### src/rtl/imem_stream_loader.sv
// Byte-stream loader that assembles little-endian 32-bit words into instruction memory and holds
// the core in reset until a complete program is written. Optional trailing checksum: LOADER_CKSUM_EN.
module imem_stream_loader #(
    parameter int unsigned ADDR_W    = 8,
    parameter int unsigned MAX_WORDS = 256
) (
    input  logic              clk,
    input  logic              rst_n,
    input  logic              start,
    input  logic [7:0]        s_data,
    input  logic              s_valid,
    output logic              s_ready,
    output logic              imem_we,
    output logic [ADDR_W-1:0] imem_addr,
    output logic [31:0]       imem_wdata,
    output logic              cpu_rst,
    output logic              busy,
    output logic              done,
    output logic              err,
    output logic [ADDR_W:0]   words_loaded
);

    typedef enum logic [2:0] {
        StIdle, StHdr0, StHdr1, StData, StFin, StCks, StDone, StErr
    } state_e;

    state_e            state_q, state_d;
    logic [15:0]       count_q, count_d;
    logic [1:0]        byte_idx_q, byte_idx_d;
    logic [23:0]       word_q, word_d;
    logic [7:0]        cks_q, cks_d;
    logic              imem_we_q, imem_we_d;
    logic [ADDR_W-1:0] imem_addr_q, imem_addr_d;
    logic [31:0]       imem_wdata_q, imem_wdata_d;
    logic              cpu_rst_q, cpu_rst_d;
    logic              busy_q, busy_d;
    logic              done_q, done_d;
    logic              err_q, err_d;
    logic [ADDR_W:0]   words_q, words_d;
    logic              accept;
    logic [15:0]       hdr_count;

`ifdef LOADER_CKSUM_EN
    assign s_ready = (state_q == StHdr0) || (state_q == StHdr1) || (state_q == StData) ||
                     (state_q == StCks);
`else
    assign s_ready = (state_q == StHdr0) || (state_q == StHdr1) || (state_q == StData);
`endif

    assign accept    = s_valid && s_ready;
    assign hdr_count = {s_data, count_q[7:0]};

    always_comb begin
        state_d      = state_q;
        count_d      = count_q;
        byte_idx_d   = byte_idx_q;
        word_d       = word_q;
        cks_d        = cks_q;
        imem_we_d    = 1'b0;
        imem_addr_d  = imem_addr_q;
        imem_wdata_d = imem_wdata_q;
        cpu_rst_d    = cpu_rst_q;
        busy_d       = busy_q;
        done_d       = done_q;
        err_d        = err_q;
        words_d      = words_q;

        unique case (state_q)
            StIdle, StDone, StErr: begin
                if (start) begin
                    state_d    = StHdr0;
                    cpu_rst_d  = 1'b1;
                    busy_d     = 1'b1;
                    done_d     = 1'b0;
                    err_d      = 1'b0;
                    words_d    = '0;
                    byte_idx_d = '0;
                    cks_d      = '0;
                end
            end
            StHdr0: begin
                if (accept) begin
                    count_d[7:0] = s_data;
                    state_d      = StHdr1;
                end
            end
            StHdr1: begin
                if (accept) begin
                    count_d = hdr_count;
                    if (hdr_count == 16'd0) begin
`ifdef LOADER_CKSUM_EN
                        state_d = StCks;
`else
                        state_d   = StDone;
                        busy_d    = 1'b0;
                        done_d    = 1'b1;
                        cpu_rst_d = 1'b0;
`endif
                    end else if (32'(hdr_count) > MAX_WORDS) begin
                        state_d = StErr;
                        busy_d  = 1'b0;
                        err_d   = 1'b1;
                    end else begin
                        state_d = StData;
                    end
                end
            end
            StData: begin
                if (accept) begin
                    cks_d      = cks_q ^ s_data;
                    byte_idx_d = byte_idx_q + 2'd1;
                    if (byte_idx_q == 2'd3) begin
                        imem_we_d    = 1'b1;
                        imem_addr_d  = words_q[ADDR_W-1:0];
                        imem_wdata_d = {s_data, word_q};
                        words_d      = words_q + 1'b1;
                        // StFin keeps s_ready low while the final write pulse is visible.
                        if (32'(words_q) + 32'd1 == 32'(count_q)) begin
                            state_d = StFin;
                        end
                    end else begin
                        word_d[8*int'(byte_idx_q) +: 8] = s_data;
                    end
                end
            end
            StFin: begin
`ifdef LOADER_CKSUM_EN
                state_d = StCks;
`else
                state_d   = StDone;
                busy_d    = 1'b0;
                done_d    = 1'b1;
                cpu_rst_d = 1'b0;
`endif
            end
            StCks: begin
                if (accept) begin
                    busy_d = 1'b0;
                    if (s_data == cks_q) begin
                        state_d   = StDone;
                        done_d    = 1'b1;
                        cpu_rst_d = 1'b0;
                    end else begin
                        state_d = StErr;
                        err_d   = 1'b1;
                    end
                end
            end
            default: state_d = StIdle;
        endcase
    end

    always_ff @(posedge clk or negedge rst_n) begin
        if (!rst_n) begin
            state_q      <= StIdle;
            count_q      <= '0;
            byte_idx_q   <= '0;
            word_q       <= '0;
            cks_q        <= '0;
            imem_we_q    <= 1'b0;
            imem_addr_q  <= '0;
            imem_wdata_q <= '0;
            cpu_rst_q    <= 1'b1;
            busy_q       <= 1'b0;
            done_q       <= 1'b0;
            err_q        <= 1'b0;
            words_q      <= '0;
        end else begin
            state_q      <= state_d;
            count_q      <= count_d;
            byte_idx_q   <= byte_idx_d;
            word_q       <= word_d;
            cks_q        <= cks_d;
            imem_we_q    <= imem_we_d;
            imem_addr_q  <= imem_addr_d;
            imem_wdata_q <= imem_wdata_d;
            cpu_rst_q    <= cpu_rst_d;
            busy_q       <= busy_d;
            done_q       <= done_d;
            err_q        <= err_d;
            words_q      <= words_d;
        end
    end

    assign imem_we      = imem_we_q;
    assign imem_addr    = imem_addr_q;
    assign imem_wdata   = imem_wdata_q;
    assign cpu_rst      = cpu_rst_q;
    assign busy         = busy_q;
    assign done         = done_q;
    assign err          = err_q;
    assign words_loaded = words_q;

endmodule
### config.mk
export PLATFORM = ihp-sg13g2
export DESIGN_NAME = imem_stream_loader
export DESIGN_NICKNAME = d
export VERILOG_FILES = /design/src/rtl/imem_stream_loader.sv
export SDC_FILE = /design/constraint.sdc
export NUM_CORES = 1
export LEC_CHECK = 0
export BUFFER_PORTS_ARGS = -buffer_cell sg13g2_buf_2
export CORE_ASPECT_RATIO = 0.7
export CORE_UTILIZATION = 45
export CTS_CLUSTER_DIAMETER = 40
export DETAILED_ROUTE_END_ITERATION = 10
export GPL_ROUTABILITY_DRIVEN = 0
export PLACE_DENSITY = 0.67
export RECOVER_POWER = 25
export SLEW_MARGIN = 10
export SYNTH_ARGS = -nofsm -noshare
export SYNTH_HDL_FRONTEND = slang
export SYNTH_SLANG_ARGS = --single-unit
### constraint.sdc
create_clock -name clk -period 2.3 [get_ports clk]
set_clock_uncertainty 0.15 [all_clocks]
set_input_delay 0.23 -clock clk [delete_from_list [all_inputs] [get_ports clk]]
set_output_delay 0.23 -clock clk [all_outputs]
set_load 0.05 [all_outputs]
After elaboration in Yosys (flattened, before gate mapping)
Cells that the tools add are included.

operators by class
  shift-type cells = 2
  eq/ne operators = 23
  multiplexer cells = 50
  $lt $le $gt $ge = 1
  reduce and logical (&&, ||, !) cells = 19
  bitwise logic cells = 3
  add/sub/neg operators = 4

operators by type and width
  kind                     number
  $neg 5->33               1
  $shift 8x33->24 const A  1
  $shiftx 8x33->24         1
  $pmux 8 s2               2
  $mux 3                   9
  $mux 9                   3
  $bwmux 24                1
  $mux 8                   3
  $mux 1                   23
  $pmux 3 s6               1
  $pmux 9 s2               1
  $eq 10x16->1             1
  $gt 16x9->1 const B      1
  $logic_not 16->1         1
  $ne 2x2->1 const B       8
  $reduce_and 7->1         2
  $eq 3x3->1 const B       4
  $pmux 1 s4               3
  $reduce_and 3->1         4
  $add 9x1->10 const B     1
  $add 9x1->9 const B      1
  $eq 8x8->1               1
  $ne 2x1->1 const B       4
  $xor 8x8->8              1
  other kinds (20)         24

storage, ports and cells
  flip-flop bits (word level) = 107
  input bits = 12
  output and inout port bits = 55

Longest topological paths before layout
Gate-level depths: netlist of run 1.

  word-level depth = 6
  mapped depth = 9
  depth with buffers taken out = 6

Worst setup path before layout of run 1
No wires, ideal clock.

  path kind = register to register
  start = reg words_q[1], in the netlist words_loaded[1]
  end = reg state_q[1]
  setup slack = 753 ps
  path buffers = 2
  stages on the path, launching flop included = 9
  period minus slack after synthesis = 1547 ps
  setup time = 125 ps
  arrival = 1272 ps
  path through = dfrbpq_1 -> buf_8 -> and4_1 -> buf_8 -> a21oi_2 -> or4_1 -> a22oi_1 -> and4_1 -> a21oi_1

between the ends
  word-level cells in the longest chain between the ends = 4

RTL lines
  what                               RTL line  source
  from (decl)                        39        logic [ADDR_W:0] words_q, words_d;
  from (signal assigned)             181       words_q <= words_d;
  $add 9x1->10                       118       if (32'(words_q) + 32'd1 == 32'(count_q)) begin
  $eq 10x16->1                       118
  $ne 2x1->1 (no source line)        --
  $reduce_and 7->1 (no source line)  --
  to (signal assigned)               155       state_q <= StIdle;
  to (signal assigned)               169       state_q <= state_d;
  to (decl)                          27        state_e state_q, state_d;

Every way passes these cells.
A chain may end at the register's enable or synchronous reset.

Worst setup path in the final report of run 1
  start = reg state_q[1]
  end = reg words_q[7], in the netlist words_loaded[7]

between the ends
  word-level cells in the longest chain between the ends = 6
  elaborated cells on any way between the ends = 16
  those cells by class = eq/ne (8); mux (1); reduce/logical (7)

RTL lines
  what                                      RTL line  source
  $eq 3x1->1 or $eq 3x2->1 (tied branches)  47        assign s_ready = (state_q == StHdr0) || (state_q == StHdr1) || (state_q == StData);
  $logic_or 1x1->1 (2 in series)            47
  $logic_and 1x1->1                         50        assign accept = s_valid && s_ready;
  $ne 2x2->1 (no source line)               --
  $reduce_and 4->1 (no source line)         --

Parallel ways exist; a longest one is shown, timed or not.

==> results of run 1 <==
-- placed cells by master, fill, tap and decap left out, types with 3 or more instances in the layout --
cell and instances:
a21o_1 5, a21oi_1 12, a22oi_1 6, and2_1 4, and3_1 3, buf_1 68, buf_16 16, buf_2 33
dfrbpq_1 99, inv_1 27, mux2_1 76, nand2_1 21, nand2b_1 5, nand3_1 9, nand4_1 3, nor2_1 10
nor2b_1 3, nor3_1 11, nor3_2 3, nor4_1 4, o21ai_1 36, or2_1 3, xor2_1 5
-- worst max-delay path, stage by stage, from the launching register on --
cell and delay (ps):
dfrbpq_1 200, nor2b_1 270, nand2_2 160, or2_1 220
buf_1 180, buf_1 200, a21oi_1 100, o21ai_1 70
o21ai_1 50
-- area by class of cell --
class | count | area (sq um) | share of cell area
sequential | 99 | 4850 | 0.514
multi-input combinational | 229 | 2860 | 0.304
clock buffer | 17 | 749 | 0.0795
inverter | 15 | 87.1 | 0.00924
clock inverter | 13 | 70.8 | 0.00750
timing repair buffer | 102 | 809 | 0.0858
-- power groups by stage --
stage | Sequential, W | Combinational [W] | Clock (W)
2_1_floorplan | 0.00413 | 0.00102 | 0
3_3_place_gp | 0.00366 | 0.00198 | 0
3_5_place_dp | 0.00367 | 0.00201 | 0
4_1_cts | 0.00365 | 0.00202 | 0.00160
5_1_grt | 0.00372 | 0.00212 | 0.00166
6_report | 0.00364 | 0.00194 | 0.00158
-- cells by family after synthesis --
family / count (synthesis)
and+or+nand+nor: 85
AOI/OAI and AO/OA: 61
xor gates and xnor gates: 7
buffers and inverters: 44
DFF: 99
muxes: 76
-- per-layer routing --
metal / up-vias / global-route usage
Metal5: - / 0
Metal3: 24 / 0.128
Metal4: 0 / 0
Metal2: 1401 / 0.154
Metal1: 1577 / -
-- flip-flops by register name, summed over array words and instances (netlist names) --
register and flops:
done 1, err 1, cpu_rst 1, words_loaded 9, word_q 24, imem_wdata 32, count_q 16, busy 1
imem_we 1, imem_addr 8, byte_idx_q 2, state_q 3
-- stage by stage --
step / area, sq um / total power (W) / utilization / hold slack, ps / instances
floorplan: 8100 / 0.00514 / - / 149 / 372
global placement: 8650 / 0.00564 / 0.494 / 132 / 444
detailed placement: 8650 / 0.00568 / 0.494 / 141 / 444
CTS: 9490 / 0.00727 / 0.542 / 6.87 / 475
global route: 9430 / 0.00749 / 0.538 / 8.04 / 475
finish: 9430 / 0.00716 / 0.538 / 23.8 / 475
-- worst paths after layout --
kind,from,to,slack (ps),depth (start not counted)
min in group asynchronous,rst_n,imem_wdata[7],430,2
max reg2reg,state_q[1],words_loaded[7],560,8
min reg2reg,done,done,140,2
max in group asynchronous,rst_n,busy,1010,4
max,state_q[1],words_loaded[7],560,8
min,s_data[6],count_q[6],20,3
==> results by stage, run 1 <==
Clock tree:
- The clock sink count is 99.
- In this run the number of H-tree levels came out at 4.
- The number of post-CTS setup repair buffers is 0.
- The clock passes through at most 2 buffers.
- The count of instances resized after the clock tree is built is 0.
- The TritonCTS buffer count is 17.
- CTS placed an instance of buf_8 at the clock tree root.
- The clock tree from TritonCTS is done.
- The number of buffers inserted by hold repair at cts is 1.
- For the worst-skew pair, the clock arrives at the later sink with an insertion delay of 300 ps.
- Clock-pin slew was measured on the worst setup and hold paths at 30 ps.

Route:
- The number of violations reported at the end of detailed-routing iteration 0 is 136.
- The number of vias per cell is 6.32.
- Summed over all nets, wire length on Metal4 after detailed routing comes to 81 um.
- The total vias in the final route is 3002.
- After detailed routing, the wire length on Metal2 is 6.68 mm.
- The routed wire length is 14.3 mm.
- For this run, the detailed router's first-pass iteration total came to 4.
- The sum of Metal3 wire segment lengths after detailed routing is 7.51 mm.
- The remaining antenna violation count is 0.
- For this run, design rule violations remaining after detail routing come to 0.
- Dividing the detail-routed wire length by the instance count gives 30.0 um.
- The highest layer touched by signal routing is Metal4.

Power and ir drop:
- The switching component of the power is 0.00198 W.
- In this run the power density over the cells is 760 nW/um^2.
- Of the total power, the clock network draws 0.220.
- The internal cell power is 0.00518 W.
- The sequential fraction of design power is 0.509.
- The portion of total power attributed to combinational logic is 0.271.
- The leakage power is 574 nW.
- The switching share of power is 0.276.
- The worst-case IR drop observed on VDD is 6240 uV.

Synthesis:
- The parity-gate share of the synthesized area counting xor and xnor cells is 0.0125.
- The main flop type after synthesis is dfrbpq_1.
- The portion of netlist area occupied by mux cells is 0.170.
- The library cell with the highest instance count after synthesis is dfrbpq_1.
- The complex-gate fraction of the synthesized area came to 0.0732.
- The largest family of logic cells by synthesized area is multiplexers.
- The post-synth net total is 384.
- The post-synthesis instance area is 8100 sq um.
- The portion of the post-synthesis area used by sequential elements is 0.599.
- After synthesis, the most frequently instantiated cells are 99 x dfrbpq_1, 76 x mux2_1, 36 x o21ai_1.
- Dividing the synthesized area by the synthesized cell count gives 21.8 sq um.
- The number of storage elements in the synthesis netlist is 99.
- The cell taking the most area after synthesis is dfrbpq_1.
- By area the synthesized netlist is led by dfrbpq_1 60%, mux2_1 17%, o21ai_1 4.0%, nand2_1 1.9%, a21oi_1 1.3%.
- Of the total synthesized cell area, the portion taken by AND, OR, NAND and NOR gates is 0.0974.
- The count of distinct cell types in the synthesized netlist is 33.
- The area share of the leading cell type in the synthesized netlist is 0.599.
- The number of instances in the synthesized netlist is 372.
- For this run, the number of Yosys warnings is 1.

STA:
- For this run, the top clock speed supported by timing is 0.576 GHz.
- The worst path needs 1740 ps of the cycle, external delays included.
- In this run the tightest slew margin relative to its limit is 0.767.
- The count of final hold-check violations is 0.
- After layout, the worst setup slack is 564 ps.
- At the pin with the least slew margin, the transition time is 585 ps.
- Setup repair after global routing left no endpoint under its margin.
- Dividing the final minimum period by the clock period gives 0.755.
- The number of pins exceeding their max-slew limit in the final report is 0.
- The max-fanout violation count is 1.
- The setup TNS is 0 ps.
- Setup violations remaining at the end of the flow were counted as 0.

Worst hold path:
- The path class of the tightest hold or removal check is in2reg.

Status:
- The run finished, with violations left.
- The final reports fail on max-fanout violations.

Global route:
- The number of global-route vias before repair is 3298.
- The number of antenna violations at the first check in global routing is 0.
- The overall global routing resource usage is 0.0698.
- Entering global routing, the biggest net connects 17 pins.
- Summed over all layers, the global routing overflow is 0.
- The global-route wire length before repair is 22.6 mm.

Final layout:
- In the final layout, the share of cells above drive strength 1 is 0.120.
- Relative to the synthesized area, the layout overhead comes to 16.4%.
- The count of antenna diodes in the layout is 0.
- The net count reported at finish is 476.
- The filler cell count in the final layout is 912.

Flow run:
- The max capacitance violation total is 0.

Worst setup path:
- The capturing element type of the critical path is a flip-flop.
- The worst setup path is of the reg2reg kind.
- The biggest fanout along the worst timing path is 8.
- At the worst endpoint, the required time is 2320 ps.
- The worst setup path is launched from a flip-flop.
- At the worst endpoint, the arrival time is 1750 ps.

Floorplan:
- The chip width is 195 um.
- The die covers 28800 sq um.
- The initial standard-cell utilization of the core is 0.462.
- After floorplanning, the core was sized to cover 17500 sq um.
- The initialized floorplan defines 29 standard-cell rows.
- The total number of tap cells is 0.
- For this design the top-level I/O count stands at 67.
- The chip height is 147 um.

Place:
- Prior to clock tree synthesis, the placed netlist has a worst setup slack of 569 ps.
- The HPWL after detailed placement is 10.6 mm.
- The number of buffers inserted by port buffering is 66.
No activity file was read; power rests on OpenSTA's default activity.
==> inputs of run 2 (changes only) <==
PLACE_DENSITY = 0.7   (was 0.67)
clock period = 1.55 ns   (was 2.3 ns; I/O delays follow)
==> results by stage, run 2 (same netlist as run 1, synthesis figures left out) <==
Final layout:
- The number of flip-flops in the largest register was 32 (unchanged).
- The area occupied by multi-input gates came to 2880 sq um (+0.51%).
- The area occupied by registers came to 4850 sq um (about the same).
- The share of final-layout standard cells stronger than drive strength 1 was 0.156 (+0.0361).
- Leaving out fill and tap cells, the most frequent cell in the layout is dfrbpq_1.
- The filler cell count in the final layout is 915 (+0.33%).
- The final core utilization is 0.557 (+0.0192).
- The net count reported at finish was 507 (+6.5%).
- The count of antenna diodes in the layout is 0 (unchanged).
- In the layout the commonest cells are 98 x dfrbpq_1, 76 x mux2_1, 75 x buf_1, 51 x buf_2, 36 x o21ai_1.
- The post-synthesis to final-layout area growth is 20.6%.

Floorplan:
- The chip width is 195 um (unchanged).
- The area enclosed by the die boundary is 28800 sq um (unchanged).
- The number of top-level pins is 67 (unchanged).
- The total number of tap cells is 0 (unchanged).
- The chip height was 147 um (unchanged).
- The initial standard-cell utilization of the core was 0.462 (unchanged).
- The standard-cell row count was 29 (unchanged).
- The placeable core region came to 17500 sq um (unchanged).

Worst setup path:
- The critical path buffer and inverter count is 4 (+2).
- Traced cell by cell, the critical path runs through dlygate4sd3_1 -> buf_2 -> and2_1 -> nand2_2 -> or2_1 -> buf_2 -> buf_2 -> a21oi_1 -> o21ai_1 -> o21ai_1.
- STA classifies the critical path endpoint as a flip-flop.
- The data arrival time of the critical path was 1450 ps (-300 ps).
- The slowest stage of the critical path belongs to the cell dlygate4sd3_1.
- The biggest fanout along the worst timing path is 8 (unchanged).
- The peak per-stage delay on the critical path was 350 ps (+80 ps).
- The cell family with the largest share of critical-path delay is buffers and inverters.
- The type of the worst setup path is in2reg.
- The cell occurring most often along the worst timing path is buf_2.
- The critical path required time is 1560 ps (-760 ps).
- The kind of start point of the critical path is a primary input.

Global route:
- The number of global-route vias before repair came to 3432 (+4.1%).
- The routing layer with the top usage in global route is Metal2.
- The overall global routing resource usage is 0.0726 (+0.00275).
- The Metal4 track utilization from global routing is 0.000788 (+0.000788).
- The Metal3 routing resource usage after global routing is 0.131 (+0.00379).
- The number of antenna violations at the first check in global routing is 0 (unchanged).
- The global-route wire length before repair came to 23.6 mm (+4.4%).
- The Metal2 global-route usage is 0.161 (+0.00693).
- The global route total overflow is 0 (unchanged).
- The largest net degree at the start of global routing is 17 (unchanged).

Clock tree:
- The clock tree from TritonCTS is done.
- The number of levels the H-tree was split into is 4 (unchanged).
- The tree is rooted in a buf_8.
- The TritonCTS buffer count is 17 (unchanged).
- The clock network latency to the later pin of the worst-skew pair is 300 ps (about the same).
- The maximum clock path buffer count is 2 (unchanged).
- The clock transition time at the flip-flop clock pins of the worst setup and hold paths is 30 ps (about the same).
- The clock sink count came to 99 (unchanged).

Route:
- The number of violations reported at the end of detailed-routing iteration 0 is 209 (+54%).
- The routed length per placed instance is 29.6 um (-1.6%).
- The total vias in the final route is 3102 (+3.3%).
- The number of optimization iterations in the first detailed-route pass is 4 (unchanged).
- The total DRC errors in the routed layout is 0 (unchanged).
- The number of vias per cell is 6.13 (-3.0%).
- The routed wire length is 15.0 mm (+4.8%).
- The sum of Metal3 wire segment lengths after detailed routing is 7.56 mm (+0.59%).
- The remaining antenna violation count came to 0 (unchanged).
- The total routed wire length on the Metal2 layer is 7.24 mm (+8.4%).
- The sum of Metal4 wire segment lengths after detailed routing is 155 um (+91%).

Worst hold path:
- The type of the tightest min-delay check is in2reg.

STA:
- The worst hold margin was 18.2 ps (-5.59 ps).
- Of the available clock period, the critical path in the final layout requires 0.928.
- The setup TNS is 0 ps (unchanged).
- The remaining max-slew budget at the tightest pin is 0.875 (+0.108).
- Based on the critical path, the design can be clocked at up to 0.696 GHz.
- The max-fanout violation count was 1 (unchanged).
- The clock period could shrink to 1440 ps.
- The slew at the pin closest to its max-slew limit is 313 ps (-272 ps).
- The count of final hold-check violations is 0 (unchanged).
- The number of pins exceeding their max-slew limit in the final report is 0 (unchanged).
- The minimum setup slack in the final design is 112 ps (-452 ps).
- The number of failing setup endpoints in the final timing report is 0 (unchanged).
- Setup repair after global routing left no endpoint under its margin.

Place:
- The number of buffers inserted by port buffering was 66 (unchanged).
- The worst setup slack before clock tree synthesis is 102 ps (-467 ps).
- The HPWL after detailed placement is 11.2 mm (+5.5%).

Power and ir drop:
- The overall power after layout is 0.0108 W (+50%).
- The leakage power is 556 nW (-3.1%).
- The worst vdd rail ir drop is 16200 uV (+160%).
- The power per cell area came to 1100 nW/um^2 (+45%).

Status:
- The flow ran to the end, but the final reports show violations.
- The final reports fail on max-fanout violations.

Flow run:
- The max capacitance violation total is 0 (unchanged).
-- run 2: cell count changes in the layout (fill, tap and decap cells not counted), moves of 2 or more --
cell and change:
nor3_2 +2, buf_2 +18, buf_1 +7, dlygate4sd3_1 +5
nor3_1 -2
-- run 2: worst paths after layout --
| path | cells past startpoint | endpoint | slack [ps] | startpoint |
|---|---|---|---|---|
| min in group asynchronous | 2 | imem_wdata[8] | 390 | rst_n |
| worst min register to register | 2 | done | 160 | done |
| max in group asynchronous | 4 | imem_wdata[15] | 330 | rst_n |
| worst min-delay path | 3 | cpu_rst | 20 | start |
| worst max register to register | 8 | words_loaded[7] | 130 | state_q[1] |
| worst max-delay path | 10 | words_loaded[7] | 110 | s_valid |
-- run 2: stage by stage --
stage / std cells / area, sq um
floorplan: 372 / 8100
global placement: 467 / 8860
detailed placement: 467 / 8860
CTS: 503 / 9780
global route: 506 / 9770
finish: 506 / 9770
-- run 2: worst register-to-register path, stage delays in order (launching register included) --
cell,delay [ps]
dfrbpq_1,210
nor2b_1,200
nand2_2,80
or2_1,150
buf_2,130
buf_2,150
a21oi_1,90
o21ai_1,80
o21ai_1,50
-- run 2: power by group --
group,internal (W),switching (W)
Combinational,0.00123,0.00178
Sequential,0.00498,0.000432
Clock,0.00157,0.000772
Total,0.00777,0.00299
-- run 2: area by class of cell --
type,instances,share of cell area
sequential,99,0.497
multi-input combinational,229,0.295
timing repair buffer,133,0.116
clock buffer,17,0.0767
inverter,15,0.00892
clock inverter,13,0.00725
-- run 2: timing repair --
action                                 4_1_cts  5_1_grt
hold buffers                                 6        0
endpoints found under the hold margin       24        0
resized for setup                            0        5
setup endpoints to repair                    0        4
setup buffers                                0        3
-- run 2: routing by layer --
metal   vias to the layer above  share of wire
Metal5                        -              0
Metal4                        0          0.010
Metal3                       36           0.51
Metal2                     1423           0.48
Metal1                     1643              -
